File: src/rtl/tx_seq_ctrl.sv
// TX chain sequencer: symbol strobe, polyphase index and
// fill/run/drain control for the PRBS -> filter -> noise path.
module tx_seq_ctrl #(
  parameter int OVERSAMP = 4,
  parameter int NB_PH    = 2,
  parameter int NBAUD    = 6,
  parameter int NB_CNT   = 32
) (
  input  logic              clk,
  input  logic              i_reset,
  input  logic              i_run,
  output logic [NB_PH-1:0]  o_phase,
  output logic              o_filt_shift,
  output logic              o_prbs_en,
  output logic              o_shift_zero,
  output logic              o_out_valid,
  output logic              o_busy,
  output logic [NB_CNT-1:0] o_sym_cnt
);

  typedef enum logic [1:0] {
    IDLE,
    FILL,
    RUN,
    DRAIN
  } state_t;

  localparam int CW = $clog2(NBAUD + 1);
  localparam logic [NB_PH-1:0] PH_LAST = NB_PH'(OVERSAMP - 1);
  localparam logic [CW-1:0] CNT_LAST = CW'(NBAUD - 1);

  state_t state;
  state_t state_nx;
  logic [CW-1:0] cnt;
  logic [CW-1:0] cnt_nx;
  logic bnd;
  logic cnt_done;

  logic [NB_PH-1:0]  phase_nx;
  logic              shift_nx;
  logic              prbs_nx;
  logic              zero_nx;
  logic              valid_nx;
  logic              busy_nx;
  logic [NB_CNT-1:0] sc_nx;

  assign bnd      = (state != IDLE) && (o_phase == PH_LAST);
  assign cnt_done = (cnt == CNT_LAST);

  // State and fill/drain symbol counter registers
  always_ff @(posedge clk or negedge i_reset) begin
    if (!i_reset) begin
      state <= IDLE;
      cnt   <= '0;
    end else begin
      state <= state_nx;
      cnt   <= cnt_nx;
    end
  end

  // Next-state: transitions only at symbol boundaries once active
  always_comb begin
    state_nx = state;
    unique case (state)
      IDLE: begin
        if (i_run) state_nx = FILL;
      end
      FILL: begin
        if (bnd) begin
          if (!i_run)        state_nx = DRAIN;
          else if (cnt_done) state_nx = RUN;
        end
      end
      RUN: begin
        if (bnd && !i_run) state_nx = DRAIN;
      end
      DRAIN: begin
        if (bnd && cnt_done) state_nx = IDLE;
      end
      default: state_nx = IDLE;
    endcase
    cnt_nx = cnt;
    if (state_nx != state) begin
      cnt_nx = '0;
    end else if (bnd && (state == FILL || state == DRAIN)) begin
      cnt_nx = cnt + CW'(1);
    end
  end

  // Output decode: values the registered outputs take next cycle
  always_comb begin
    phase_nx = '0;
    if (state != IDLE && state_nx != IDLE) begin
      phase_nx = o_phase + NB_PH'(1);
    end
    shift_nx = (state_nx != IDLE) && (phase_nx == '0);
    prbs_nx  = shift_nx && (state_nx == FILL || state_nx == RUN);
    zero_nx  = (state_nx == DRAIN);
    busy_nx  = (state_nx != IDLE);
    valid_nx = 1'b0;
    unique case (state_nx)
      RUN:     valid_nx = 1'b1;
      DRAIN:   valid_nx = (state == DRAIN) ? o_out_valid
                                           : (state == RUN);
      default: valid_nx = 1'b0;
    endcase
    sc_nx = o_sym_cnt;
    if (state == IDLE && state_nx == FILL) begin
      sc_nx = '0;
    end else if (o_prbs_en && (o_sym_cnt != '1)) begin
      sc_nx = o_sym_cnt + NB_CNT'(1);
    end
  end

  // Registered outputs
  always_ff @(posedge clk or negedge i_reset) begin
    if (!i_reset) begin
      o_phase      <= '0;
      o_filt_shift <= 1'b0;
      o_prbs_en    <= 1'b0;
      o_shift_zero <= 1'b0;
      o_out_valid  <= 1'b0;
      o_busy       <= 1'b0;
      o_sym_cnt    <= '0;
    end else begin
      o_phase      <= phase_nx;
      o_filt_shift <= shift_nx;
      o_prbs_en    <= prbs_nx;
      o_shift_zero <= zero_nx;
      o_out_valid  <= valid_nx;
      o_busy       <= busy_nx;
      o_sym_cnt    <= sc_nx;
    end
  end

endmodule

File: config.mk
export PLATFORM = asap7
export DESIGN_NAME = tx_seq_ctrl
export DESIGN_NICKNAME = d
export VERILOG_FILES = /design/src/rtl/tx_seq_ctrl.sv
export SDC_FILE = /design/constraint.sdc
export NUM_CORES = 1
export LEC_CHECK = 0
export BUFFER_PORTS_ARGS = -buffer_cell BUFx3_ASAP7_75t_R
export CAP_MARGIN = 20
export CORE_MARGIN = 1.2
export CORE_UTILIZATION = 50
export CORNER = TC
export DETAILED_ROUTE_END_ITERATION = 6
export MAX_ROUTING_LAYER = M5
export PLACE_DENSITY = 0.74
export SLEW_MARGIN = 20
export SYNTH_ARGS = -nofsm -noshare
export SYNTH_HDL_FRONTEND = slang
export SYNTH_SLANG_ARGS = --single-unit
File: constraint.sdc
# times in ps, capacitances in fF
create_clock -name clk -period 790 [get_ports clk]
set_clock_uncertainty 5 [all_clocks]
set_input_delay 79 -clock clk [delete_from_list [all_inputs] [get_ports clk]]
set_output_delay 79 -clock clk [all_outputs]
set_load 1 [all_outputs]
# Yosys cells after proc, flatten, opt, wreduce, memory -nomap -nowiden
# Index checks and enable logic that the tools add are counted.
# classes
n_reduce_logical	18
mul	0
eq_ne	11
n_shift	0
n_lt_le_gt_ge	0
n_mux	14
div	0
add_sub_neg	3
n_bitwise	0
# op_table
op	count
32-bit two-way mux	2
32-bit by 1-bit adder with 32-bit output, second input constant	1
32-bit != test, second input constant	1
2-bit two-way mux	7
2-bit == test, second input constant	5
1-bit logical AND	9
2-bit case mux with 4 select lines	1
2-bit nonzero test	4
3-bit two-way mux	2
2-bit by 1-bit == test with 1-bit output, second input constant	2
2-bit logical NOT	2
3-bit by 1-bit adder with 3-bit output, second input constant	1
3-bit == test, second input constant	1
2-bit by 1-bit adder with 2-bit output, second input constant	1
1-bit logical OR	2
2-bit != test	1
2-bit != test, second input constant	1
1-bit case mux with 2 select lines	1
1-bit logical NOT	1
1-bit two-way mux	1
# word_totals
latch_bits	0
inputBits	3
mem_count	0
ram_bits	0
word_cells	55
reg_bits	44
out_inout_bits	39
romBits	0

# Depth between registers and ports, before layout
# Gate-level depths: netlist (run 1).
# depth
depth_word	11
depth_mapped	7

# Least setup slack after synthesis (run 1)
# No wires, ideal clock.
# synth_path
path_kind	register -> register
start	register o_sym_cnt[21]
end	register o_sym_cnt[25]
path_slack_ps	471.9
arrival_ps	284.9
t_required_ps	756.7
path_buffers	2
path_stages_with_launch	8
cell_sequence	DFFASRHQNx1 OR4x2 OR4x1 BUFx6f OA211x2 BUFx6f AND3x2 NOR3x1
# synth_via
elab_chain_cells	3
# synth_lines
item	line	source
from (decl)	18	output logic [NB_CNT-1:0] o_sym_cnt
from (signal assigned)	132	o_sym_cnt <= sc_nx;
32-bit by 1-bit adder with 32-bit output or 32-bit != test (tied branches)	111, 110	
32-bit two-way mux or 1-bit logical AND (tied branches)	110	end else if (o_prbs_en && (o_sym_cnt != '1)) begin
32-bit two-way mux or 2-bit nonzero test (tied branches)	n/a	
# Parallel ways exist; a longest one is shown, timed or not. The select of a mux whose other input is x is not followed.
# A chain may end at the register's enable or synchronous reset.

# Worst setup path in the final report (run 1)
# layout_path
start	register o_sym_cnt[21]
end	register o_sym_cnt[12]
# layout_via
elab_chain_cells	3
# layout_lines
item	line
32-bit != test	110
1-bit logical AND	110
2-bit nonzero test (no line)	n/a
# Every way passes these cells.

==> results.md, run 1 <==
- WP data required: 824 ps
- Final core utilization: 62.1%
- Die boundary height: 11.1 µm
- Number of buffers inserted during clock tree synthesis: 5
- Initial Utilization: 52.5%
- First-pass GRT wire length: 1170 µm
- Clock H-tree levels: 2
- Total power density per cell area: 4520 nW/µm²
- Pwr Total: 0.203 mW
- Hold Buf Count CTS: 0
- Origin of the critical flop-to-flop path: o_sym_cnt[21]
- Length of routed M4 wiring: 49 µm
- Input/output buffers: 41
- Number of slew-limit violations in the final report: 0
- Result of the run: finished clean
- Commonest register cell after synthesis: DFFASRHQNx1_ASAP7_75t_R
- Aggregate global routing overflow: 0
- Pin slew with the least headroom to its limit: 136 ps
- Post-route ant nets: 0
- Setup Crit Path Kind: flip-flop to flip-flop
- Per-cell via count in the routed design: 6.50
- Number of buffers added for setup after CTS: 0
- M2 Wirelength: 272 µm
- Total half-perimeter wirelength after legalization and detailed placement: 531 µm
- Fillcell total: 426
- Post-route minimum period: 342 ps
- Final RePlAce weighted congestion: 0.602
- Mean instance size in the synthesized netlist: 0.139 µm²
- Clock network latency to the later pin of the worst-skew pair: 57 ps
- Cells after Synth: 273
- Post-synth top area cell: DFFASRHQNx1_ASAP7_75t_R
- Die width: 11.1 µm
- Routed WL per cell: 1.71 µm
- DRT iter0 DRCs: 80
- Sequential area share after synthesis: 43.9%
- Worst IR drop on VDD: 1210 µV
- Max-slew headroom: 57.6%
- Top-area cell type share of the netlist area: 43.9%
- Leading cell types by count after synthesis: 47 x INVx1_ASAP7_75t_R, 44 x DFFASRHQNx1_ASAP7_75t_R, 17 x AO21x1_ASAP7_75t_R, 17 x NOR2x1_ASAP7_75t_R, 16 x AND3x1_ASAP7_75t_R
- Capturing point of the worst reg2reg path: o_sym_cnt[12]
- Area grow syn2layout: 18.2%
- CP endpoint kind: flip-flop
- Most frequent cell after synthesis: INVx1_ASAP7_75t_R
- Detailed-routing iteration count for the pre-antenna-repair pass: 3
- Fin. Hold Viols: 0
- Remaining DRCs: 0
- Final setup violation count: 0
- Proportion of layout cells with a drive suffix above 1: 27.4%
- Largest net degree at the start of global routing: 45
- Worst setup margin: 448 ps
- Slack of the worst reg-to-reg path: 448 ps
- Setup Total Neg Slack: 0 ps
- Hold crit path type: input pin to asynchronous set/reset pin
- Maximum clock frequency: 2.92 GHz
- Unique masters post-synth: 35
- Area enclosed by the die boundary: 124 µm²
- Proportion of synthesized flip-flops having asynchronous set or reset: 100%
- Total Routing Usage GR: 9.43%
- Net count reported at finish: 356
- Antenna diodes: 0
- Tcrit/Tclk final: 43.3%
- Count of clock tree sinks: 44
- Number of resized instances in the post-cts repair step: 0
- Maximum Capacitance Violations: 0
- Setup repair after global routing missed its margin: false
- Rows: 31
- Wire length on M3: 366 µm
- Number of buffers between clock root and the deepest sink: 2
- Worst slack at placement: 455 ps
- Pleak: 33.7 nW
- Drt total wl: 713 µm
- Number of global-route vias before repair: 2445
- Total core area: 72.3 µm²
- Post-synthesis instance area: 38.0 µm²
- Number of cells traversed by the worst register-to-register path: 5
- Count of synthesis-stage warnings from yosys: 1
- Clock tree from TritonCTS: built
- Leading post-synthesis cells by cell area: DFFASRHQNx1_ASAP7_75t_R 44%, INVx1_ASAP7_75t_R 5.4%, AO21x1_ASAP7_75t_R 3.9%
- Total number of vias: 2704
- Nature of the critical path startpoint: flip-flop
- I/O Pins: 42
- Root buffer cell: BUFx2_ASAP7_75t_R
- Max Fanout on Critical Path: 7
- Clock-pin transition on the worst setup and hold timing paths: 41 ps
- Crit path arrival time: 376 ps
- Register bit total from synthesis: 44
final cells by class:
type / instances / area [µm²] / area share (%)
clock buffer: 6 / 0.569 / 1.27
clock inverter: 2 / 0.160 / 0.357
inverter: 48 / 2.11 / 4.71
multi-input combinational: 169 / 18.1 / 40.2
sequential: 44 / 16.7 / 37.1
tap: 62 / 1.81 / 4.03
tie: 44 / 1.92 / 4.29
timing repair buffer: 41 / 3.59 / 7.99
through the flow:
| stage | hold WS (ps) | std cells | cell area, µm² |
|---|---|---|---|
| floorplan | 52.8 | 316 | 39.9 |
| detailed placement | 65.0 | 408 | 44.2 |
| global route | 30.9 | 416 | 44.9 |
| finish | 29.5 | 416 | 44.9 |
| CTS | 32.3 | 416 | 44.9 |
| global placement | 64.8 | 408 | 44.2 |
logic make-up after synthesis:
kind of cell | after synthesis | share of synthesized area, %
adders and majority gates | 1 | 0.345
other | 1 | 0.115
AOI/OAI and AO/OA | 53 | 16.7
xor gates and xnor gates | 6 | 2.57
and+or+nand+nor | 109 | 27.9
buffers and inverters | 59 | 8.44
DFF | 44 | 43.9
per-layer routing:
metal,track usage [%],part of all wire (%)
M7,-,0
M6,-,0
M5,2.22,3.4
M4,1.53,6.9
M3,14.5,51
M2,17.1,38
worst max-delay path by stage:
| stage | cells after the start | from | endpoint | slack [ps] |
|---|---|---|---|---|
| floorplan | 7 | o_sym_cnt[21] | o_sym_cnt[25] | 472 |
| global placement | 5 | o_sym_cnt[21] | o_sym_cnt[26] | 459 |
| detailed placement | 5 | o_sym_cnt[21] | o_sym_cnt[12] | 455 |
| CTS | 5 | o_sym_cnt[21] | o_sym_cnt[12] | 449 |
| global route | 5 | o_sym_cnt[21] | o_sym_cnt[12] | 439 |
| finish | 5 | o_sym_cnt[21] | o_sym_cnt[12] | 448 |
cells in the final DEF, fill, tap and decap left out, drive strengths merged, types with 2 or more instances in the layout:
cell type,synthesis,layout
NOR3,9,9
AND3,17,17
TIEHI,1,44
XOR2,2,2
AOI211,4,4
OA31,2,2
OA211,9,9
XNOR2,4,4
OR2,9,9
AND2,10,10
NOR2,17,17
DFFASRHQN,44,44
AO31,2,2
AOI21,6,6
OAI21,5,5
AND4,2,2
NAND2,13,13
BUF,11,47
AO21,17,17
INV,48,50
OR5,3,3
OR4,16,16
OR3,13,13
OA21,5,5
report_power, final:
group / switching (mW) / internal, mW
sequential: 0.0189 / 0.0719
combinational: 0.0331 / 0.0436
clock: 0.0224 / 0.0129
total: 0.0744 / 0.128
worst max-delay path, cell delays in order, from the launching register on:
cell and delay, ps:
DFFASRHQNx1_ASAP7_75t_R 91, OR4x2_ASAP7_75t_R 60, OR4x1_ASAP7_75t_R 60, OAI21x1_ASAP7_75t_R 49, OR3x1_ASAP7_75t_R 32, AND3x1_ASAP7_75t_R 26
state kept, by name, indices dropped and copies added (netlist names):
signal and flops:
cnt 3, o_busy 1, o_filt_shift 1, o_out_valid 1, o_phase 2, o_prbs_en 1
o_shift_zero 1, o_sym_cnt 32, state 2
(Power assumes the default switching activity.)
==> run 2: changes to the inputs <==
--- a/config.mk
+++ b/config.mk
@@ -12,7 +12,7 @@
 export CORNER = TC
 export DETAILED_ROUTE_END_ITERATION = 6
 export MAX_ROUTING_LAYER = M5
-export PLACE_DENSITY = 0.74
+export PLACE_DENSITY = 0.76
 export SLEW_MARGIN = 20
 export SYNTH_ARGS = -nofsm -noshare
 export SYNTH_HDL_FRONTEND = slang
==> constraint.sdc (replaced) <==
# times in ps, capacitances in fF
create_clock -name clk -period 290 [get_ports clk]
set_clock_uncertainty 5 [all_clocks]
set_input_delay 29 -clock clk [delete_from_list [all_inputs] [get_ports clk]]
set_output_delay 29 -clock clk [all_outputs]
set_load 1 [all_outputs]
==> results.md, run 2 (synthesized netlist as in run 1, its figures left out) <==
- Root buffer cell: BUFx2_ASAP7_75t_R
- Result of the run: complete, but fails checks
- Nature of the critical path startpoint: flip-flop
- Maximum Capacitance Violations: 0 (unchanged)
- Crit path arrival time: 340 ps (-36 ps)
- WP data required: 328 ps (-496 ps)
- Die width: 11.1 µm (unchanged)
- Die boundary height: 11.1 µm (unchanged)
- Final cell count without fillers: 489 (+18%)
- Proportion of layout cells with a drive suffix above 1: 41.0% (+14 points)
- Net count reported at finish: 429 (+21%)
- Final setup violation count: 14 (+14)
- Tcrit/Tclk final: 104% (+61 points)
- Worst IR drop on VDD: 2950 µV (+140%)
- Reg with most FFs: o_sym_cnt
- Number of slew-limit violations in the final report: 0 (unchanged)
- CP endpoint kind: flip-flop
- DRT iter0 DRCs: 95 (+19%)
- Worst setup margin: -11.6 ps (-460 ps)
- Number of buffers between clock root and the deepest sink: 2 (unchanged)
- Final cell area excluding filler cells: 51.9 µm² (+16%)
- Placed Instances: 457 (+12%)
- Setup repair after global routing missed its margin: true
- Per-cell via count in the routed design: 6.26 (-3.7%)
- Total number of vias: 3060 (+13%)
- Number of buffers inserted during clock tree synthesis: 5 (unchanged)
- Clock network latency to the later pin of the worst-skew pair: 56 ps (about the same)
- Input/output buffers: 41 (unchanged)
- I/O Pins: 42 (unchanged)
- Maximum clock frequency: 3.32 GHz (+13%)
- Max Fanout on Critical Path: 5 (-2)
- Post-route ant nets: 0 (unchanged)
- Area grow syn2layout: 36.6%
- Drt total wl: 821 µm (+15%)
- Routed WL per cell: 1.68 µm (-2.0%)
- Post-route minimum period: 302 ps (-40.4 ps)
- Most frequent cell on the critical path: OR4x2_ASAP7_75t_R
- Flip-flop count of the largest register, all copies and words added: 32 (unchanged)
- Detailed-routing iteration count for the pre-antenna-repair pass: 3 (unchanged)
- Leading cell types in the layout, fill and taps excluded: 104 x BUFx3_ASAP7_75t_R, 46 x INVx1_ASAP7_75t_R, 44 x DFFASRHQNx1_ASAP7_75t_R, 44 x TIEHIx1_ASAP7_75t_R
- Pin slew with the least headroom to its limit: 141 ps (+5.06 ps)
- Largest registers in the final layout: o_sym_cnt: 32 flops, cnt: 3 flops
- Cell family contributing the most delay on the critical path: simple AND/OR/NAND/NOR gates
- Hold crit path type: input pin to flip-flop
- Number of global-route vias before repair: 2980 (+22%)
- Total half-perimeter wirelength after legalization and detailed placement: 595 µm (+12%)
- Setup Crit Path Kind: flip-flop to flip-flop
- Area enclosed by the die boundary: 124 µm² (unchanged)
- Clock H-tree levels: 2 (unchanged)
- Remaining DRCs: 0 (unchanged)
- Max-slew headroom: 56.0% (-1.6 points)
- Total Routing Usage GR: 10.9% (+1.5 points)
- Violations in the final reports: negative setup slack
- Rows: 31 (unchanged)
- Total core area: 72.3 µm² (unchanged)
- Most common library cell in the layout ignoring fill and taps: BUFx3_ASAP7_75t_R
- Final core utilization: 71.8% (+9.7 points)
- Placed cell area: 48.5 µm² (+9.8%)
- Initial Utilization: 52.5% (unchanged)
- Total power density per cell area: 11400 nW/µm² (+150%)
- Crit-path max cell delay: 69 ps (-21 ps)
- Clock-pin transition on the worst setup and hold timing paths: 40 ps (about the same)
- Final RePlAce weighted congestion: 0.617 (+2.5%)
- Critical path cell sequence: OR4x2 -> OR4x2 -> OA211x2 -> BUFx6f -> NAND2x2 -> AND3x1
- Critical-path cell with the highest stage delay: DFFASRHQNx1_ASAP7_75t_R
- Fin. Hold Viols: 0 (unchanged)
- Fillcell total: 402 (-5.6%)
- Aggregate global routing overflow: 0 (unchanged)
- First-pass GRT wire length: 1370 µm (+17%)
- Largest net degree at the start of global routing: 45 (unchanged)
- Count of clock tree sinks: 44 (unchanged)
- Number of buffer and inverter stages on the critical path: 1 (+1)
- Antenna diodes: 0 (unchanged)
- Clock tree from TritonCTS: built
- Pleak: 47.7 nW (+42%)
[run 2: cell types whose count changed in the layout (fill, tap and decap cells not counted), sizes merged]
| cell | change |
|---|---|
| BUF | +72 |
| OR4 | +1 |
| OA31 | +1 |
| OA211 | +1 |
| INV | -2 |
[run 2: cell type report]
class	count	area [µm²]	share of cell area, %
clock buffer	8	0.685	1.32
inverter	48	2.13	4.10
multi-input combinational	172	18.9	36.4
sequential	44	16.7	32.1
tap	62	1.81	3.48
tie	44	1.92	3.71
timing repair buffer	111	9.80	18.9
[run 2: path summary, 6_finish.rpt]
check / slack (ps) / depth (start not counted) / start / endpoint
max reg2reg: -12 / 6 / o_sym_cnt[22] / o_sym_cnt[24]
min reg2reg: 68 / 2 / o_sym_cnt[4] / o_sym_cnt[4]
min in group asynchronous: 10 / 3 / i_reset / o_sym_cnt[7]
min: 6 / 3 / i_run / o_prbs_en
max: -12 / 6 / o_sym_cnt[22] / o_sym_cnt[24]
max in group asynchronous: 196 / 4 / i_reset / o_sym_cnt[11]
[run 2: timing repair]
action	in CTS	in global routing
endpoints found under the setup margin	28	26
resized for setup	7	2
gates cloned	3	0
pin swaps	15	14
hold endpoints to repair	45	0
setup buffers	13	4
hold buffers	4	0
[run 2: power breakdown]
group	switching, mW	leakage (nW)	internal (mW)
Combinational	0.123	39.7	0.154
Sequential	0.0282	7.21	0.196
Clock	0.0564	0.716	0.0358
[run 2: tightest hold or removal path, stage by stage]
cell and delay (ps):
BUFx2_ASAP7_75t_R 15, BUFx3_ASAP7_75t_R 21, AND2x2_ASAP7_75t_R 22
[run 2: layer usage]
layer,track usage [%],wire length [µm],vias to the layer above
M7,-,0,-
M6,-,0,0
M5,2.25,27,0
M4,1.53,57,32
M3,19.0,447,158
M2,17.6,288,1685
M1,-,-,1185
[run 2: through the flow]
step | TNS [ps] | total power [mW] | worst slack, ps | hold WS (ps)
3_3_place_gp | -127 | 0.498 | -12.8 | 48.7
6_report | -90.2 | 0.594 | -11.6 | 6.30
4_1_cts | -41.0 | 0.595 | -6.68 | 4.49
2_1_floorplan | -426 | 0.399 | -27.2 | 2.84
5_1_grt | -173 | 0.618 | -16.6 | 2.60
3_5_place_dp | -210 | 0.502 | -17.9 | 49.4
==> run 3: changes to the inputs <==
--- a/config.mk
+++ b/config.mk
@@ -7,7 +7,7 @@
 export LEC_CHECK = 0
 export BUFFER_PORTS_ARGS = -buffer_cell BUFx3_ASAP7_75t_R
 export CAP_MARGIN = 20
-export CORE_MARGIN = 1.2
+export CORE_MARGIN = 1
 export CORE_UTILIZATION = 50
 export CORNER = TC
 export DETAILED_ROUTE_END_ITERATION = 6
==> results.md, run 3 (synthesized netlist as in run 1, its figures left out) <==
- Result of the run: complete, but fails checks
- Max Fanout on Critical Path: 5 (unchanged)
- Hold wc startpoint: i_run
- Number of global-route vias before repair: 2961 (-0.64%)
- Aggregate global routing overflow: 0 (unchanged)
- Hold crit path type: input pin to flip-flop
- Number of buffers inserted during clock tree synthesis: 5 (unchanged)
- Post-route ant nets: 0 (unchanged)
- Setup repair after global routing missed its margin: true
- Post-route minimum period: 302 ps (+0.284 ps)
- Maximum Capacitance Violations: 0 (unchanged)
- Pin slew with the least headroom to its limit: 126 ps (-14.8 ps)
- Input/output buffers: 41 (unchanged)
- Worst IR drop on VDD: 2880 µV (-2.4%)
- Clock-pin transition on the worst setup and hold timing paths: 39 ps (about the same)
- Flip-flop count of the largest register, all copies and words added: 32 (unchanged)
- Clock tree from TritonCTS: built
- Violations in the final reports: negative setup slack
- Capturing point of the worst reg2reg path: o_sym_cnt[2]
- Maximum clock frequency: 3.31 GHz (about the same)
- Setup Crit Path Kind: flip-flop to flip-flop
- Slack of the worst reg-to-reg path: -12 ps (about the same)
- Antenna diodes: 0 (unchanged)
- Largest net degree at the start of global routing: 40 (-11%)
- Number of cells on the worst hold path: 3 (unchanged)
- Total number of vias: 3129 (+2.3%)
- Start point of the critical path: o_sym_cnt[20]
- Crit path arrival time: 335 ps (-5 ps)
- Critical-path cell with the highest stage delay: DFFASRHQNx1_ASAP7_75t_R
- Crit-path max cell delay: 72 ps (+3 ps)
- Detailed-routing iteration count for the pre-antenna-repair pass: 3 (unchanged)
- Largest registers in the final layout: o_sym_cnt: 32 flops, cnt: 3 flops
- Total Routing Usage GR: 11.7% (+0.82 points)
- Drt total wl: 819 µm (-0.24%)
- Leading cell types in the layout, fill and taps excluded: 110 x BUFx3_ASAP7_75t_R, 47 x INVx1_ASAP7_75t_R, 44 x DFFASRHQNx1_ASAP7_75t_R, 44 x TIEHIx1_ASAP7_75t_R
- Area grow syn2layout: 38.8%
- Max-slew headroom: 60.6% (+4.6 points)
- Number of buffers between clock root and the deepest sink: 2 (unchanged)
- Total core area: 72.3 µm² (unchanged)
- Net count reported at finish: 437 (+1.9%)
- Clock network latency to the later pin of the worst-skew pair: 55 ps (about the same)
- Area enclosed by the die boundary: 115 µm² (-7.1%)
- WP data required: 323 ps (-6 ps)
- Placed cell area: 49.1 µm² (+1.3%)
- Worst hold margin: 7.72 ps (+1.42 ps)
- Total power density per cell area: 11300 nW/µm² (-1.0%)
- Die boundary height: 10.7 µm (-3.6%)
- Wire length on M3: 443 µm (-0.89%)
- Most common library cell in the layout ignoring fill and taps: BUFx3_ASAP7_75t_R
- Die width: 10.7 µm (-3.6%)
- Per-cell via count in the routed design: 6.30 (+0.61%)
- Fin. Hold Viols: 0 (unchanged)
- Pleak: 49.8 nW (+4.6%)
- Final cell area excluding filler cells: 52.7 µm² (+1.6%)
- Tcrit/Tclk final: 104% (about the same)
- Remaining DRCs: 0 (unchanged)
- Routed WL per cell: 1.65 µm (-1.8%)
- Hold path endpoint: o_prbs_en
- Rows: 31 (unchanged)
- Clock H-tree levels: 2 (unchanged)
- First-pass GRT wire length: 1320 µm (-3.3%)
- Nature of the critical path startpoint: flip-flop
- Root buffer cell: BUFx2_ASAP7_75t_R
- Length of routed M4 wiring: 76 µm (+33%)
- Total half-perimeter wirelength after legalization and detailed placement: 594 µm (-0.13%)
- Initial Utilization: 52.5% (unchanged)
- M2 Wirelength: 280 µm (-2.8%)
- Worst setup margin: -11.9 ps (-0.284 ps)
- Origin of the critical flop-to-flop path: o_sym_cnt[20]
- Critical path cell sequence: OR4x2 -> OR4x2 -> BUFx6f -> BUFx6f -> OA31x2 -> NAND2x1 -> AND3x1
- Count of clock tree sinks: 44 (unchanged)
- Final setup violation count: 26 (+12)
- Number of cells traversed by the worst register-to-register path: 7 (+1)
- I/O Pins: 42 (unchanged)
- Final RePlAce weighted congestion: 0.620 (+0.54%)
- Proportion of layout cells with a drive suffix above 1: 41.6% (+0.63 points)
- Number of slew-limit violations in the final report: 0 (unchanged)
- DRT iter0 DRCs: 77 (-19%)
- Reg with most FFs: o_sym_cnt
- CP endpoint kind: flip-flop
## run 3: cell types whose count changed in the layout (fill, tap and decap cells not counted), sizes merged
| cell | delta |
|---|---|
| BUF | +8 |
| OR4 | -1 |
| OA211 | +1 |
## run 3: metal layers
layer,global-route usage (%),part of all wire (%)
M2,19.0,34
M3,20.4,54
M4,1.91,9.3
M5,2.06,2.2
M6,-,0
M7,-,0
## run 3: repair_timing
action | CTS | global route
pin swaps | 21 | 23
hold buffers | 4 | 0
resized for setup | 5 | 2
setup endpoints to repair | 29 | 31
endpoints found under the hold margin | 45 | 0
setup buffers | 14 | 4
gates cloned | 3 | 0
## run 3: layout make-up
| type | instances | area, µm² |
|---|---|---|
| Fill cell | 405 | 19.6 |
| Multi-Input combinational cell | 172 | 18.9 |
| Sequential cell | 44 | 16.7 |
| Timing Repair Buffer | 119 | 10.6 |
| Inverter | 48 | 2.11 |
| Tie cell | 44 | 1.92 |
| Tap cell | 62 | 1.81 |
| Clock buffer | 8 | 0.685 |
## run 3: power by group
part	internal, mW	switching (mW)	leakage (nW)	total, mW
Combinational	0.156	0.125	41.9	0.282
Sequential	0.196	0.0283	7.21	0.224
Clock	0.0358	0.0559	0.716	0.0918
Total	0.388	0.209	49.8	0.597
## run 3: stage by stage
stage	instances	setup WS, ps	power [mW]	util (%)	TNS (ps)
2_1_floorplan	316	-27.2	0.399	-	-426
3_3_place_gp	464	-9.55	0.503	67.9	-111
3_5_place_dp	464	-14.0	0.508	67.9	-208
4_1_cts	493	-10.6	0.600	72.2	-92.6
5_1_grt	497	-17.9	0.619	72.9	-330
6_report	497	-11.9	0.597	72.9	-148
## run 3: worst max path at each step
stage,endpoint,slack [ps],cells after the start
floorplan,o_sym_cnt[25],-27,7
global placement,o_sym_cnt[26],-10,5
detailed placement,o_sym_cnt[26],-14,5
CTS,o_sym_cnt[0],-11,6
global route,o_sym_cnt[4],-18,7
finish,o_sym_cnt[2],-12,7
## run 3: critical path, delay by kind of cell (launching register included)
family | cells | cell delay (ps)
buffers and inverters | 2 | 39
flip-flops | 1 | 72
AND/OR/NAND/NOR | 4 | 138
AO/OA/AOI/OAI | 1 | 29
